### config.mk
export PLATFORM = asap7
export DESIGN_NAME = rs_issue_scheduler
export DESIGN_NICKNAME = d
export VERILOG_FILES = /design/src/rtl/rs_issue_scheduler.sv
export SDC_FILE = /design/constraint.sdc
export NUM_CORES = 1
export LEC_CHECK = 0
export BUFFER_PORTS_ARGS = -buffer_cell BUFx2_ASAP7_75t_R
export CAP_MARGIN = 40
export CORE_MARGIN = 3
export CORE_UTILIZATION = 61
export CORNER = BC
export DETAILED_ROUTE_END_ITERATION = 10
export PLACE_DENSITY = 0.83
export SETUP_SLACK_MARGIN = 2.0
export SYNTH_ARGS = -nofsm -noshare
export SYNTH_HDL_FRONTEND = slang
export SYNTH_SLANG_ARGS = --single-unit
### constraint.sdc
# times in ps, capacitances in fF
create_clock -name clock_i -period 400 [get_ports clock_i]
set_input_delay 0 -clock clock_i [delete_from_list [all_inputs] [get_ports clock_i]]
set_output_delay 0 -clock clock_i [all_outputs]
set_load 2 [all_outputs]
### src/rtl/rs_issue_scheduler.sv
// ---------------------------------------------------------------------------
// rs_issue_scheduler
//
// Issue scheduler sitting between the reservation station (RS) table and the
// functional units. Every cycle it may load one ready RS entry into each of
// three issue slots (ALU, MEM, MULT), each slot with its own round-robin
// pointer. A slot presents its grant with valid/idx and holds it until the
// unit takes it. issue_ack tells the RS which entries were taken this cycle so
// the RS can mark them issued. The non-pipelined multiplier is modelled by an
// occupancy counter that keeps the MULT slot empty for MULT_LAT-1 cycles after
// each multiplier accept.
//
// Handshake (all three ports): a grant is offered while *_valid_o=1. It is
// taken in a cycle where *_valid_o=1 and *_ready_i=1 (and flush_i=0); in that
// cycle issue_ack_o[*_idx_o]=1. While valid=1 and ready=0 the grant (valid and
// idx) is held stable and req_i is ignored for that port. A slot that is empty
// or being taken may load a new pick at the same edge; picks are registered,
// so a request seen at edge t shows up on *_valid_o after edge t.
//
// Ports
//   clock_i        system clock
//   reset_i        synchronous active-high reset (wins over flush_i)
//   flush_i        squash: clears all grants and the multiplier counter
//   req_i          entry i busy, not issued, operands ready
//   cls_i          entry i class at [2i+1:2i]: 0 ALU, 1 LOAD, 2 STORE, 3 MULT
//   alu_ready_i    ALU accepts this cycle
//   mem_ready_i    MEM unit accepts this cycle
//   mult_ready_i   multiplier accepts this cycle
//   alu_valid_o    ALU grant held
//   alu_idx_o      RS index granted to ALU
//   mem_valid_o    MEM grant held
//   mem_idx_o      RS index granted to MEM
//   mult_valid_o   MULT grant held
//   mult_idx_o     RS index granted to MULT
//   issue_ack_o    entries accepted this cycle (combinational)
//   mult_busy_o    multiplier occupancy counter nonzero
// ---------------------------------------------------------------------------
module rs_issue_scheduler #(
    parameter int RS_SZ    = 5,
    parameter int IDX_W    = 3,
    parameter int MULT_LAT = 4
) (
    input  logic               clock_i,
    input  logic               reset_i,
    input  logic               flush_i,
    input  logic [RS_SZ-1:0]   req_i,
    input  logic [2*RS_SZ-1:0] cls_i,
    input  logic               alu_ready_i,
    input  logic               mem_ready_i,
    input  logic               mult_ready_i,
    output logic               alu_valid_o,
    output logic [IDX_W-1:0]   alu_idx_o,
    output logic               mem_valid_o,
    output logic [IDX_W-1:0]   mem_idx_o,
    output logic               mult_valid_o,
    output logic [IDX_W-1:0]   mult_idx_o,
    output logic [RS_SZ-1:0]   issue_ack_o,
    output logic               mult_busy_o
);

    localparam int NPORT     = 3;
    localparam int PORT_ALU  = 0;
    localparam int PORT_MEM  = 1;
    localparam int PORT_MULT = 2;

    // Counter holds values up to MULT_LAT-1.
    localparam int CNT_W = (MULT_LAT > 1) ? $clog2(MULT_LAT) : 1;
    localparam logic [CNT_W-1:0] CNT_LOAD = CNT_W'(MULT_LAT - 1);

    // -----------------------------------------------------------------------
    // State
    // -----------------------------------------------------------------------
    logic [NPORT-1:0] valid_q, valid_d;
    logic [IDX_W-1:0] idx_q [NPORT];
    logic [IDX_W-1:0] idx_d [NPORT];
    logic [IDX_W-1:0] ptr_q [NPORT];
    logic [IDX_W-1:0] ptr_d [NPORT];
    logic [CNT_W-1:0] cnt_q, cnt_d;

    // -----------------------------------------------------------------------
    // Helpers
    // -----------------------------------------------------------------------

    // (v + 1) mod RS_SZ for an index that is always below RS_SZ.
    function automatic logic [IDX_W-1:0] wrap_inc(input logic [IDX_W-1:0] v);
        if (int'(v) >= RS_SZ - 1) begin
            return '0;
        end
        return v + IDX_W'(1);
    endfunction

    // Round-robin pick: first set bit of cand scanning start, start+1, ...
    // with wrap at RS_SZ. Returns {found, index}. The scan runs from the far
    // end back toward start so the nearest candidate is the last one written.
    function automatic logic [IDX_W:0] rr_pick(input logic [RS_SZ-1:0] cand,
                                               input logic [IDX_W-1:0] start);
        logic [IDX_W:0] res;
        int             j;
        res = '0;
        for (int k = RS_SZ - 1; k >= 0; k--) begin
            j = int'(start) + k;
            if (j >= RS_SZ) begin
                j = j - RS_SZ;
            end
            if (cand[j]) begin
                res = {1'b1, IDX_W'(j)};
            end
        end
        return res;
    endfunction

    // -----------------------------------------------------------------------
    // Class decode: which entries each port may ever take.
    // -----------------------------------------------------------------------
    logic [RS_SZ-1:0] elig [NPORT];

    always_comb begin
        logic [1:0] c;
        for (int p = 0; p < NPORT; p++) begin
            elig[p] = '0;
        end
        c = 2'd0;
        for (int i = 0; i < RS_SZ; i++) begin
            c = cls_i[2*i +: 2];
            elig[PORT_ALU][i]  = (c == 2'd0);
            elig[PORT_MEM][i]  = (c == 2'd1) || (c == 2'd2);
            elig[PORT_MULT][i] = (c == 2'd3);
        end
    end

    // -----------------------------------------------------------------------
    // Held entries, accepts and the ack vector.
    // An entry held by any valid slot (including one being accepted right
    // now) is never a candidate, so nothing is granted twice while the RS is
    // still catching up on the ack.
    // -----------------------------------------------------------------------
    logic [NPORT-1:0] ready;
    logic [NPORT-1:0] accept;
    logic [RS_SZ-1:0] held;
    logic [RS_SZ-1:0] ack;

    assign ready  = {mult_ready_i, mem_ready_i, alu_ready_i};
    assign accept = valid_q & ready & {NPORT{~flush_i}};

    always_comb begin
        held = '0;
        ack  = '0;
        for (int p = 0; p < NPORT; p++) begin
            for (int i = 0; i < RS_SZ; i++) begin
                if (valid_q[p] && (idx_q[p] == IDX_W'(i))) begin
                    held[i] = 1'b1;
                    if (accept[p]) begin
                        ack[i] = 1'b1;
                    end
                end
            end
        end
    end

    // -----------------------------------------------------------------------
    // Multiplier occupancy counter.
    // -----------------------------------------------------------------------
    always_comb begin
        cnt_d = cnt_q;
        if (flush_i) begin
            cnt_d = '0;
        end else if (accept[PORT_MULT]) begin
            cnt_d = CNT_LOAD;
        end else if (cnt_q != '0) begin
            cnt_d = cnt_q - CNT_W'(1);
        end
    end

    // -----------------------------------------------------------------------
    // Per-port slot next state.
    // The pointer moves past an accepted index, and the reload in the same
    // cycle already scans from the moved pointer. The MULT slot additionally
    // waits until the occupancy counter has drained.
    // -----------------------------------------------------------------------
    always_comb begin
        logic [RS_SZ-1:0] cand;
        logic [IDX_W:0]   pick;
        logic             slot_free;
        logic             may_load;

        cand      = '0;
        pick      = '0;
        slot_free = 1'b0;
        may_load  = 1'b0;
        valid_d   = valid_q;
        for (int p = 0; p < NPORT; p++) begin
            idx_d[p] = idx_q[p];
            ptr_d[p] = ptr_q[p];
        end

        for (int p = 0; p < NPORT; p++) begin
            cand      = req_i & elig[p] & ~held;
            ptr_d[p]  = accept[p] ? wrap_inc(idx_q[p]) : ptr_q[p];
            pick      = rr_pick(cand, ptr_d[p]);
            slot_free = !valid_q[p] || accept[p];
            may_load  = slot_free && !flush_i &&
                        ((p != PORT_MULT) || (cnt_d == '0));

            if (flush_i) begin
                valid_d[p] = 1'b0;
            end else if (slot_free) begin
                valid_d[p] = may_load && pick[IDX_W];
                if (may_load && pick[IDX_W]) begin
                    idx_d[p] = pick[IDX_W-1:0];
                end
            end
        end
    end

    // -----------------------------------------------------------------------
    // Registers
    // -----------------------------------------------------------------------
    always_ff @(posedge clock_i) begin
        if (reset_i) begin
            valid_q <= '0;
            cnt_q   <= '0;
            for (int p = 0; p < NPORT; p++) begin
                idx_q[p] <= '0;
                ptr_q[p] <= '0;
            end
        end else begin
            valid_q <= valid_d;
            cnt_q   <= cnt_d;
            for (int p = 0; p < NPORT; p++) begin
                idx_q[p] <= idx_d[p];
                ptr_q[p] <= ptr_d[p];
            end
        end
    end

    // -----------------------------------------------------------------------
    // Outputs
    // -----------------------------------------------------------------------
    assign alu_valid_o  = valid_q[PORT_ALU];
    assign alu_idx_o    = idx_q[PORT_ALU];
    assign mem_valid_o  = valid_q[PORT_MEM];
    assign mem_idx_o    = idx_q[PORT_MEM];
    assign mult_valid_o = valid_q[PORT_MULT];
    assign mult_idx_o   = idx_q[PORT_MULT];
    assign issue_ack_o  = ack;
    assign mult_busy_o  = (cnt_q != '0);

    // -----------------------------------------------------------------------
    // Invariants: granted indices exist, and no entry sits in two slots.
    // -----------------------------------------------------------------------
    always_ff @(posedge clock_i) begin
        if (!reset_i) begin
            for (int p = 0; p < NPORT; p++) begin
                assert (!valid_q[p] || (int'(idx_q[p]) < RS_SZ));
                for (int r = p + 1; r < NPORT; r++) begin
                    assert (!(valid_q[p] && valid_q[r] && (idx_q[p] == idx_q[r])));
                end
            end
        end
    end

endmodule

=== Word-level counts from Yosys, hierarchy flattened ===
Memories as Yosys holds them, arrays and structs flattened.
Cells that the tools add are included.

* Bitwise operators: 16
* Multiplexer cells: 149
* Reductions and logical operators: 45
* Add/subtract/negate cells: 31
* Order comparisons: 33
* Eq/ne operators: 27

{| class="wikitable"
|+ Operator list
! operator !! count
|-
| less-than comparator 32 x 5 -> 1 bit (second input constant) || 15
|-
| two-way mux 32 bit || 15
|-
| two-way mux 1 bit || 77
|-
| two-way mux 3 bit || 24
|-
| two-way mux 4 bit || 15
|-
| subtractor 4 x 3 -> 5 bit (second input constant) || 12
|-
| >= comparator 4 x 3 -> 1 bit (second input constant) || 12
|-
| binary-select mux 1 bit (select 3 bit) || 15
|-
| AND 5 bit || 6
|-
| adder 3 x 2 -> 4 bit (second input constant) || 6
|-
| logical AND 1 bit || 22
|-
| equality test 2 bit (second input constant) || 10
|-
| equality test 3 x 2 -> 1 bit (second input constant) || 6
|-
| >= comparator 3 bit (second input constant) || 6
|-
| adder 3 x 1 -> 4 bit (second input constant) || 3
|-
| adder 3 x 3 -> 4 bit (second input constant) || 3
|-
| logical NOT 2 bit || 6
|-
| subtractor 3 x 3 -> 4 bit (second input constant) || 3
|-
| equality test 2 x 1 -> 1 bit (second input constant) || 5
|-
| adder 3 x 1 -> 3 bit (second input constant) || 3
|-
| equality test 3 x 1 -> 1 bit (second input constant) || 3
|-
| equality test 3 bit (second input constant) || 3
|-
| logical NOT 3 bit || 3
|-
| logical OR 1 bit || 8
|-
| 9 further kinds || 20
|}

* Word-level logic and storage cells: 307
* RAM bits: 18
* Output and inout port bits: 18
* Memories kept: 2
* Flip-flop bits (word level): 5

{| class="wikitable"
|+ Memory list
! memory !! words !! width !! read ports !! clocked after memory_dff !! wr ports !! line !! source
|-
| idx_q || 3 || 3 || 3 || 0 || 3 || 74 || <nowiki>logic [IDX_W-1:0] idx_q [NPORT];</nowiki>
|-
| ptr_q || 3 || 3 || 3 || 0 || 3 || 76 || <nowiki>logic [IDX_W-1:0] ptr_q [NPORT];</nowiki>
|}

=== Longest topological paths before layout ===
Gate-level depths: netlist (run 1).

* Word-level depth: 20
* Depth in mapped cells: 13

=== Least setup slack after synthesis (run 1) ===
No wires, ideal clock.

* Path kind: register -> register
* From: memory idx_q[0][1]
* To: memory idx_q[0][0]
* Clock period less this slack: 320.3 ps
* Cell stages (with the launch flop): 12
* Arrival: 310.2 ps
* Path slack: 79.7 ps
* Buffers on the path: 1
* Required time: 389.9 ps
* Cell sequence: DFFHQNx1 > XNOR2x1 > OR5x1 > OA21x2 > BUFx6f > OA211x2 > AO32x1 > OR3x2 > AO21x2 > AO211x2 > OR5x1 > OA211x2

{| class="wikitable"
|+ RTL lines
! item !! line
|-
| from (decl) || 74
|}

==> out/qor.csv, run 1 <==
stage,metric,value,unit
logic_synthesis,synth.top_cells.by_area,"DFFHQNx1_ASAP7_75t_R (12%), AND2x2_ASAP7_75t_R (7.6%), AND3x1_ASAP7_75t_R (5.6%), AO21x1_ASAP7_75t_R (5.3%), OA21x2_ASAP7_75t_R (5.0%)",
logic_synthesis,netlist-cell-type-count,44,
route,detail-route-antenna-nets,0,
job,max_cap_violations,0,
logic_synthesis,ys_warn_count,3,
floorplanning,start_util,63.02,%
placed_design,port-buffer-count,38,
sta,timing.clock.skew,3.836,ps
logic_synthesis,area_of_the_mapped_netlist,57.56,um2
route,detail_route.iter0.violations,125,
route,drcViolationCount,0,
cts,cts_buffer_depth,2,
floorplanning,die_area,246.9,um2
sta,slew_headroom,71.80,%
sta,grt_setup_unrepaired,no,
finish,design_area,60.75,um2
setup_path,worst-path-max-fanout,13,
placed_design,placement.setup.worst_slack,49.21,ps
cts,cts_setup_buffers,0,
sta,max_slew.worst_pin.slew,90.23,ps
global_route,first_global_vias,4529,
finish,final_common_cell,AND2x2_ASAP7_75t_R,
floorplanning,num_rows,35,
power_and_ir_drop,cellLeakagePower,42.66,nW
floorplanning,dieHeight,15.71,um
floorplanning,die_x,15.71,um
floorplanning,boundaryPins,39,
sta,post-route-period-util,87.36,%
cts,cts.clk_slew.worst_paths,31,ps
cts,tritoncts_clock_tree,built,
sta,final-max-slew-violation-count,0,
setup_path,crit_path_start_kind,register,
placed_design,dpl_cell_area,60.03,um2
finish,layout.cells.most_common_list,"AND2x2_ASAP7_75t_R (50), BUFx2_ASAP7_75t_R (48), AND3x1_ASAP7_75t_R (37)",
sta,totalNegativeSetupSlack,0,ps
logic_synthesis,synth_largest_area_cell,DFFHQNx1_ASAP7_75t_R,
cts,clock_latency,38,ps
setup_path,setup.worst_path.class,register to register,
worst_hold_path,hold_path.class,primary input to register,
logic_synthesis,yosys_register_bits,23,
sta,fmax,2862,MHz
sta,final-setup-viol-count,0,
logic_synthesis,synthesis.nets,535,
route,drt-vias-per-instance,8.766,
cts,hold_buffers,6,
power_and_ir_drop,power_switching_share,41.14,%
logic_synthesis,ys_seq_area_share,11.65,%
power_and_ir_drop,comb_power_share,54.4,%
finish,n_fill_cell,536,
global_route,grt_start_max_net_pins,20,
logic_synthesis,netlist_instances,514,
placed_design,dpl.hpwl,1184,um
setup_path,worst-endpoint-arrival,389,ps
placed_design,gp_congestion,0.5966,
power_and_ir_drop,p_per_area,5276,nW/um2
floorplanning,fp.coreArea,91.34,um2
route,num_vias,5321,
power_and_ir_drop,power_frac_seq,32.8,%
cts,number_of_buffers_created_by_cts,3,
cts,cts_max_level,1,
setup_path,endpoint_kind,register,
power_and_ir_drop,clockPowerShare,12.8,%
route,post_drt_wl_per_cell,2.427,um
finish,area_growth,5.547,%
finish,drive_above_1_share,39.11,%
logic_synthesis,syn_area_per_cell,0.1120,um2
power_and_ir_drop,intPower,0.0001886,W
power_and_ir_drop,p_switching,0.0001319,W
sta,hold_violations,0,
logic_synthesis,commonest_register_cell_after_synthesis,DFFHQNx1_ASAP7_75t_R,
cts,ctsResizeCount,0,
global_route,grt_pass1_wl,2278,um
power_and_ir_drop,ir_worst_vdd,1.851,mV
finish,multiInputGateArea,46.39,um2
sta,final_ws_setup,50.57,ps
sta,post-route-min-period,349.4,ps
logic_synthesis,ys_async_sr_fraction,0,%
cts,cts_root_buffer,BUFx2_ASAP7_75t_R,
route,route.final.wire_length,1473,um
finish,finish.net_count,559,
cts,cts_sinks,23,
setup_path,cp.required,439,ps
global_route,track_usage,6.866,%
global_route,grt_overflow,0,
route,first_pass_iters,4,
power_and_ir_drop,totalPowerFinal,0.0003206,W
outcome,run_status,"finished, final reports clean",
finish,num_antenna_cells,0,
finish,layout.area.seq,6.707,um2
logic_synthesis,portion_of_synthesized_cell_area_occupied_by_the_leading_cell_type,11.65,%
## path summary, 6_finish.rpt
check / startpoint / endpoint / slack [ps] / depth (start not counted)
max: idx_q[0][0] / idx_q[0][0] / 51 / 10
min: reset_i / idx_q[0][1] / 2 / 5
max reg2reg: idx_q[0][0] / idx_q[0][0] / 51 / 10
min reg2reg: cnt_q[1] / cnt_q[1] / 57 / 2
## state kept, by name, indices dropped and copies added (netlist names)
name,flops
cnt_q,2
ptr_q,9
idx_q,9
valid_q,3
## per-layer routing
metal  vias up  wire length, um  track usage, %
M1        1980                -               -
M2        2829              497           15.81
M3         490              693           13.17
M4          22              250           3.069
M5           0               31           1.163
M6           0                0               0
M7           -                0               0
## kinds of logic (layout without fill, tap and decap cells)
kind of cell | count (synthesis) | count (layout) | share of synthesized area [%]
adder cells (fa/ha/maj) | 1 | 1 | 0.2280
XOR/XNOR | 15 | 15 | 4.230
buffers and inverters | 67 | 90 | 7.751
flip-flops | 23 | 23 | 11.65
AO/OA/AOI/OAI | 166 | 166 | 36.20
AND/OR/NAND/NOR | 242 | 242 | 39.94
## power by group through the flow
stage	Sequential (W)	Combinational [W]	Clock, W
global placement	0.000108	0.000170	0
finish	0.000105	0.000174	0.0000411
detailed placement	0.000108	0.000172	0
global route	0.000106	0.000182	0.0000422
CTS	0.000105	0.000174	0.0000409
floorplan	0.000100	0.000159	0
## stage by stage
step                      std cells  hold WS (ps)  util [%]
after floorplan                 514         11.41         -
after global placement          597         22.90     65.71
after detailed placement        597         23.03     65.71
after CTS                       607         1.461     66.51
after global routing            607         4.476     66.51
final                           607         2.253     66.51
## cell type report
cell class	instances	share of cell area [%]
Inverter	39	3.048
Sequential cell	23	11.04
Timing Repair Buffer	47	5.712
Clock buffer	4	0.4800
Multi-Input combinational cell	424	76.36
Tap cell	70	3.360
## critical path, stage by stage (launching register included)
cell	delay (ps)
DFFHQNx1_ASAP7_75t_R	62
NAND2x1_ASAP7_75t_R	16
OR4x1_ASAP7_75t_R	39
OA211x2_ASAP7_75t_R	48
OA211x2_ASAP7_75t_R	30
AO32x1_ASAP7_75t_R	22
OR3x2_ASAP7_75t_R	30
AO21x2_ASAP7_75t_R	23
AO211x2_ASAP7_75t_R	19
OR5x1_ASAP7_75t_R	31
OA211x2_ASAP7_75t_R	27
## Yosys cell counts (8+ instances only)
cell	instances
AOI211x1_ASAP7_75t_R	10
OAI21x1_ASAP7_75t_R	18
AND4x1_ASAP7_75t_R	25
DFFHQNx1_ASAP7_75t_R	23
AND3x1_ASAP7_75t_R	37
NOR2x1_ASAP7_75t_R	25
INVx1_ASAP7_75t_R	29
AO21x1_ASAP7_75t_R	35
AO32x1_ASAP7_75t_R	8
OA211x2_ASAP7_75t_R	23
OR2x2_ASAP7_75t_R	11
AND2x2_ASAP7_75t_R	50
OR4x1_ASAP7_75t_R	17
BUFx2_ASAP7_75t_R	13
NAND2x1_ASAP7_75t_R	29
AOI21x1_ASAP7_75t_R	9
OR5x1_ASAP7_75t_R	8
OA21x2_ASAP7_75t_R	28
OR3x1_ASAP7_75t_R	25
INVx2_ASAP7_75t_R	10
No activity file was read; power rests on OpenSTA's default activity.
==> run 2, diff against run 1 <==
RECOVER_POWER = 100   (was unset)
==> out/qor.csv, run 2 (same netlist as run 1, synthesis figures left out) <==
stage,metric,value,unit
power_and_ir_drop,ir_worst_vdd,1.832,mV
sta,post-route-min-period,352.9,ps
setup_path,setup.worst_path.start,idx_q[0][8],
sta,final_ws_setup,47.08,ps
sta,fmax,2833,MHz
finish,area_growth,4.686,%
cts,tritoncts_clock_tree,built,
worst_hold_path,hold_path.class,primary input to register,
sta,final-setup-viol-count,0,
worst_hold_path,hp-start,reset_i,
job,max_cap_violations,0,
route,drcViolationCount,0,
floorplanning,die_x,15.71,um
power_and_ir_drop,p_per_area,5253,nW/um2
global_route,grt_pass1_wl,2278,um
placed_design,numPlacedInstances,597,
floorplanning,fp.coreArea,91.34,um2
floorplanning,start_util,63.02,%
route,post_drt_wl_per_cell,2.418,um
cts,number_of_buffers_created_by_cts,3,
finish,final_common_cell,AND2x2_ASAP7_75t_R,
floorplanning,boundaryPins,39,
route,detail-route-antenna-nets,0,
setup_path,cp_max_stage_delay,56,ps
finish,post_layout_nonfiller_instances,607,
route,drt-vias-per-instance,8.731,
route,first_pass_iters,4,
floorplanning,die_area,246.9,um2
setup_path,crit_reg_reg_startpoint,idx_q[0][8],
sta,timing.clock.skew,3.818,ps
floorplanning,dieHeight,15.71,um
global_route,first_global_vias,4529,
sta,totalNegativeSetupSlack,0,ps
setup_path,cp_slowest_cell,DFFHQNx1_ASAP7_75t_R,
cts,clock_latency,38,ps
setup_path,worst-path-max-fanout,10,
route,route.final.wire_length,1468,um
finish,final_core_util,65.97,%
sta,hold_violations,0,
setup_path,worst-endpoint-arrival,386,ps
global_route,track_usage,6.866,%
finish,finish.net_count,559,
power_and_ir_drop,cellLeakagePower,42.25,nW
cts,cts_sinks,23,
global_route,grt_overflow,0,
finish,design_area,60.26,um2
cts,cts.clk_slew.worst_paths,30,ps
placed_design,gp_congestion,0.5966,
setup_path,cp_common_cell,AND3x1_ASAP7_75t_R,
setup_path,setup.worst_path.class,register to register,
placed_design,placement.setup.worst_slack,49.21,ps
route,num_vias,5300,
placed_design,port-buffer-count,38,
route,detail_route.iter0.violations,133,
sta,max_slew.worst_pin.slew,89.93,ps
sta,grt_setup_unrepaired,no,
finish,num_antenna_cells,0,
placed_design,dpl_cell_area,60.03,um2
cts,cts_root_buffer,BUFx2_ASAP7_75t_R,
finish,drive_above_1_share,36.50,%
setup_path,crit_chain,"INVx1, OR5x1, AND2x2, AND3x1, AO221x1, OA211x2, AND3x1, NAND3x1, NAND2x1, AOI211x1, BUFx2",
placed_design,dpl.hpwl,1184,um
setup_path,endpoint_kind,register,
cts,cts_max_level,1,
finish,largest_registers,"idx_q: 9 flops, ptr_q: 9 flops, valid_q: 3 flops",
sta,slew_headroom,71.90,%
setup_path,cp.required,433,ps
setup_path,crit_path_start_kind,register,
sta,post-route-period-util,88.23,%
global_route,grt_start_max_net_pins,20,
outcome,run_status,"finished, final reports clean",
sta,final-max-slew-violation-count,0,
cts,cts_buffer_depth,2,
finish,layout.cells.most_common_list,"AND2x2_ASAP7_75t_R (50), BUFx2_ASAP7_75t_R (49), INVx1_ASAP7_75t_R (38), AND3x1_ASAP7_75t_R (38), AO21x1_ASAP7_75t_R (36)",
floorplanning,num_rows,35,
-- run 2: metal layers --
| layer | up-vias | wire, um | share of wire, % | GRT usage, % |
|---|---|---|---|---|
| M4 | 28 | 253 | 17 | 3.069 |
| M1 | 1981 | - | - | - |
| M6 | 0 | 0 | 0 | 0 |
| M3 | 483 | 685 | 47 | 13.17 |
| M7 | - | 0 | 0 | 0 |
| M5 | 0 | 31 | 2.1 | 1.163 |
| M2 | 2808 | 498 | 34 | 15.81 |
-- run 2: repair_timing --
action,CTS,global route
resized for setup,0,0
setup buffers,0,0
hold buffers,6,0
setup endpoints to repair,0,0
hold endpoints to repair,10,0
-- run 2: critical path: cells and delay by family (launching register included) --
kind	cells	cell delay [ps]
AOI/OAI and AO/OA	3	81
DFF	1	56
and+or+nand+nor	6	160
buffers and inverters	2	48
-- run 2: layout make-up --
type	count	area, um2
Clock buffer	4	0.2916
Fill cell	546	31.08
Inverter	39	1.720
Multi-Input combinational cell	424	46.04
Sequential cell	23	6.707
Tap cell	70	2.041
Timing Repair Buffer	47	3.455
-- run 2: through the flow --
step	hold slack, ps	total power, W
2_1_floorplan	11.41	0.0002594
6_report	2.799	0.0003165
5_1_grt	4.476	0.0003260
3_3_place_gp	22.90	0.0002783
3_5_place_dp	23.03	0.0002803
4_1_cts	1.461	0.0003194
-- run 2: final timing paths --
kind                  to  slack [ps]  depth (start not counted)
min          idx_q[0][1]           3                          5
max reg2reg   valid_q[2]          47                         11
min reg2reg     cnt_q[1]          56                          2
max           valid_q[2]          47                         11
-- run 2: report_power, final --
group | internal, W | switching [W] | leakage (nW)
Clock | 0.0000134 | 0.0000272 | 0.174
Sequential | 0.0000940 | 0.0000103 | 3.78
Combinational | 0.0000798 | 0.0000917 | 38.3
==> run 3, diff against run 2 <==
BUFFER_PORTS_ARGS = unset   (was -buffer_cell BUFx2_ASAP7_75t_R)
CORE_UTILIZATION = 65   (was 61)
DONT_BUFFER_PORTS = 1   (was unset)
PLACE_DENSITY = 0.84   (was 0.83)
==> out/qor.csv, run 3 (same netlist as run 1, synthesis figures left out) <==
stage,metric,value,unit
finish,layout.cells.most_common_list,"AND2x2_ASAP7_75t_R (50), INVx1_ASAP7_75t_R (38), AND3x1_ASAP7_75t_R (38)",
finish,area_growth,0.8862,%
job,max_cap_violations,0,
route,drcViolationCount,0,
route,drt-vias-per-instance,8.990,
sta,grt_setup_unrepaired,no,
floorplanning,num_rows,33,
setup_path,worst-path-max-fanout,17,
sta,max_slew.worst_pin.slew,91.83,ps
floorplanning,fp.coreArea,83.24,um2
finish,final_common_cell,AND2x2_ASAP7_75t_R,
cts,cts_sinks,23,
setup_path,endpoint_kind,register,
placed_design,gp_congestion,0.5820,
worst_hold_path,hold_path.class,primary input to register,
setup_path,worst-endpoint-arrival,403,ps
power_and_ir_drop,cellLeakagePower,40.69,nW
global_route,grt_pass1_wl,2288,um
route,detail-route-antenna-nets,0,
sta,post-route-period-util,92.57,%
global_route,grt_overflow,0,
placed_design,dpl.hpwl,1154,um
route,num_vias,5169,
floorplanning,die_x,15.41,um
floorplanning,dieHeight,15.41,um
finish,num_antenna_cells,0,
global_route,first_global_vias,4462,
floorplanning,boundaryPins,39,
route,post_drt_wl_per_cell,2.555,um
power_and_ir_drop,ir_worst_vdd,1.726,mV
floorplanning,start_util,69.15,%
cts,ctsResizeCount,0,
sta,final-max-slew-violation-count,0,
outcome,run_status,"finished, final reports clean",
setup_path,crit_path_start_kind,register,
finish,final_core_util,69.77,%
sta,fmax,2701,MHz
finish,finish.net_count,531,
global_route,grt_start_max_net_pins,20,
global_route,track_usage,7.082,%
cts,number_of_buffers_created_by_cts,3,
finish,largest_registers,"idx_q: 9 flops, ptr_q: 9 flops, valid_q: 3 flops",
route,route.final.wire_length,1469,um
cts,clock_latency,38,ps
sta,timing.clock.skew,3.699,ps
placed_design,port-buffer-count,0,
power_and_ir_drop,p_per_area,5259,nW/um2
sta,final-setup-viol-count,0,
cts,cts_buffer_depth,2,
sta,post-route-min-period,370.3,ps
floorplanning,die_area,237.5,um2
finish,drive_above_1_share,33.01,%
setup_path,cp.required,433,ps
sta,totalNegativeSetupSlack,0,ps
cts,cts_root_buffer,BUFx2_ASAP7_75t_R,
setup_path,setup.worst_path.class,register to register,
sta,fin_worst_hold_slack,0.4292,ps
cts,cts.clk_slew.worst_paths,30,ps
route,first_pass_iters,4,
placed_design,placement.setup.worst_slack,47.21,ps
cts,cts_max_level,1,
cts,tritoncts_clock_tree,built,
sta,hold_violations,0,
sta,final_ws_setup,29.71,ps
sta,slew_headroom,71.30,%
route,detail_route.iter0.violations,161,
[run 3: cell count changes in the layout (fill, tap and decap cells not counted)]
cell,change
BUFx3_ASAP7_75t_R,-2
BUFx2_ASAP7_75t_R,-26
[run 3: area by class of cell]
| cell class | instances | area, um2 |
|---|---|---|
| Multi-Input combinational cell | 424 | 46.04 |
| Fill cell | 463 | 25.17 |
| Sequential cell | 23 | 6.707 |
| Tap cell | 66 | 1.925 |
| Inverter | 39 | 1.720 |
| Timing Repair Buffer | 19 | 1.385 |
| Clock buffer | 4 | 0.2916 |
[run 3: worst paths after layout]
kind	from	to	slack [ps]	cells past startpoint
worst max register to register	valid_q[0]	idx_q[0][2]	30	11
worst max-delay path	valid_q[0]	idx_q[0][2]	30	11
worst min register to register	cnt_q[0]	cnt_q[0]	63	2
worst min-delay path	mult_ready_i	valid_q[2]	0.4	4
[run 3: timing repair]
action,in CTS,in global routing
setup endpoints to repair,0,0
hold buffers,17,0
setup buffers,0,0
endpoints found under the hold margin,15,0
[run 3: power breakdown]
part           switching [W]  leakage (nW)  internal (W)
Clock              0.0000276         0.174     0.0000134
Sequential         0.0000122          3.78     0.0000940
Combinational      0.0000842          36.7     0.0000740
[run 3: critical path, cell delays in order, from the launching register on]
cell                  delay [ps]
DFFHQNx1_ASAP7_75t_R          64
INVx1_ASAP7_75t_R             35
AND3x1_ASAP7_75t_R            35
OAI21x1_ASAP7_75t_R           37
AO21x1_ASAP7_75t_R            31
AO32x1_ASAP7_75t_R            23
OR3x1_ASAP7_75t_R             30
AO32x1_ASAP7_75t_R            28
OR4x1_ASAP7_75t_R             26
OA211x2_ASAP7_75t_R           27
OAI21x1_ASAP7_75t_R           10
BUFx2_ASAP7_75t_R             14
[run 3: metrics by stage]
| step | cells | total power, W | cell area [um2] |
|---|---|---|---|
| global route | 575 | 0.0003141 | 58.07 |
| finish | 575 | 0.0003054 | 58.07 |
| global placement | 554 | 0.0002629 | 57.05 |
| floorplan | 514 | 0.0002594 | 57.56 |
| CTS | 575 | 0.0003071 | 58.58 |
| detailed placement | 554 | 0.0002650 | 57.05 |
[run 3: metal layers]
| layer | GRT usage [%] | vias up | wire (um) |
|---|---|---|---|
| M3 | 14.38 | 488 | 710 |
| M6 | 0 | 0 | 0 |
| M2 | 15.54 | 2713 | 466 |
| M7 | 0 | - | 0 |
| M1 | - | 1924 | - |
| M5 | 1.625 | 2 | 53 |
| M4 | 2.538 | 42 | 239 |
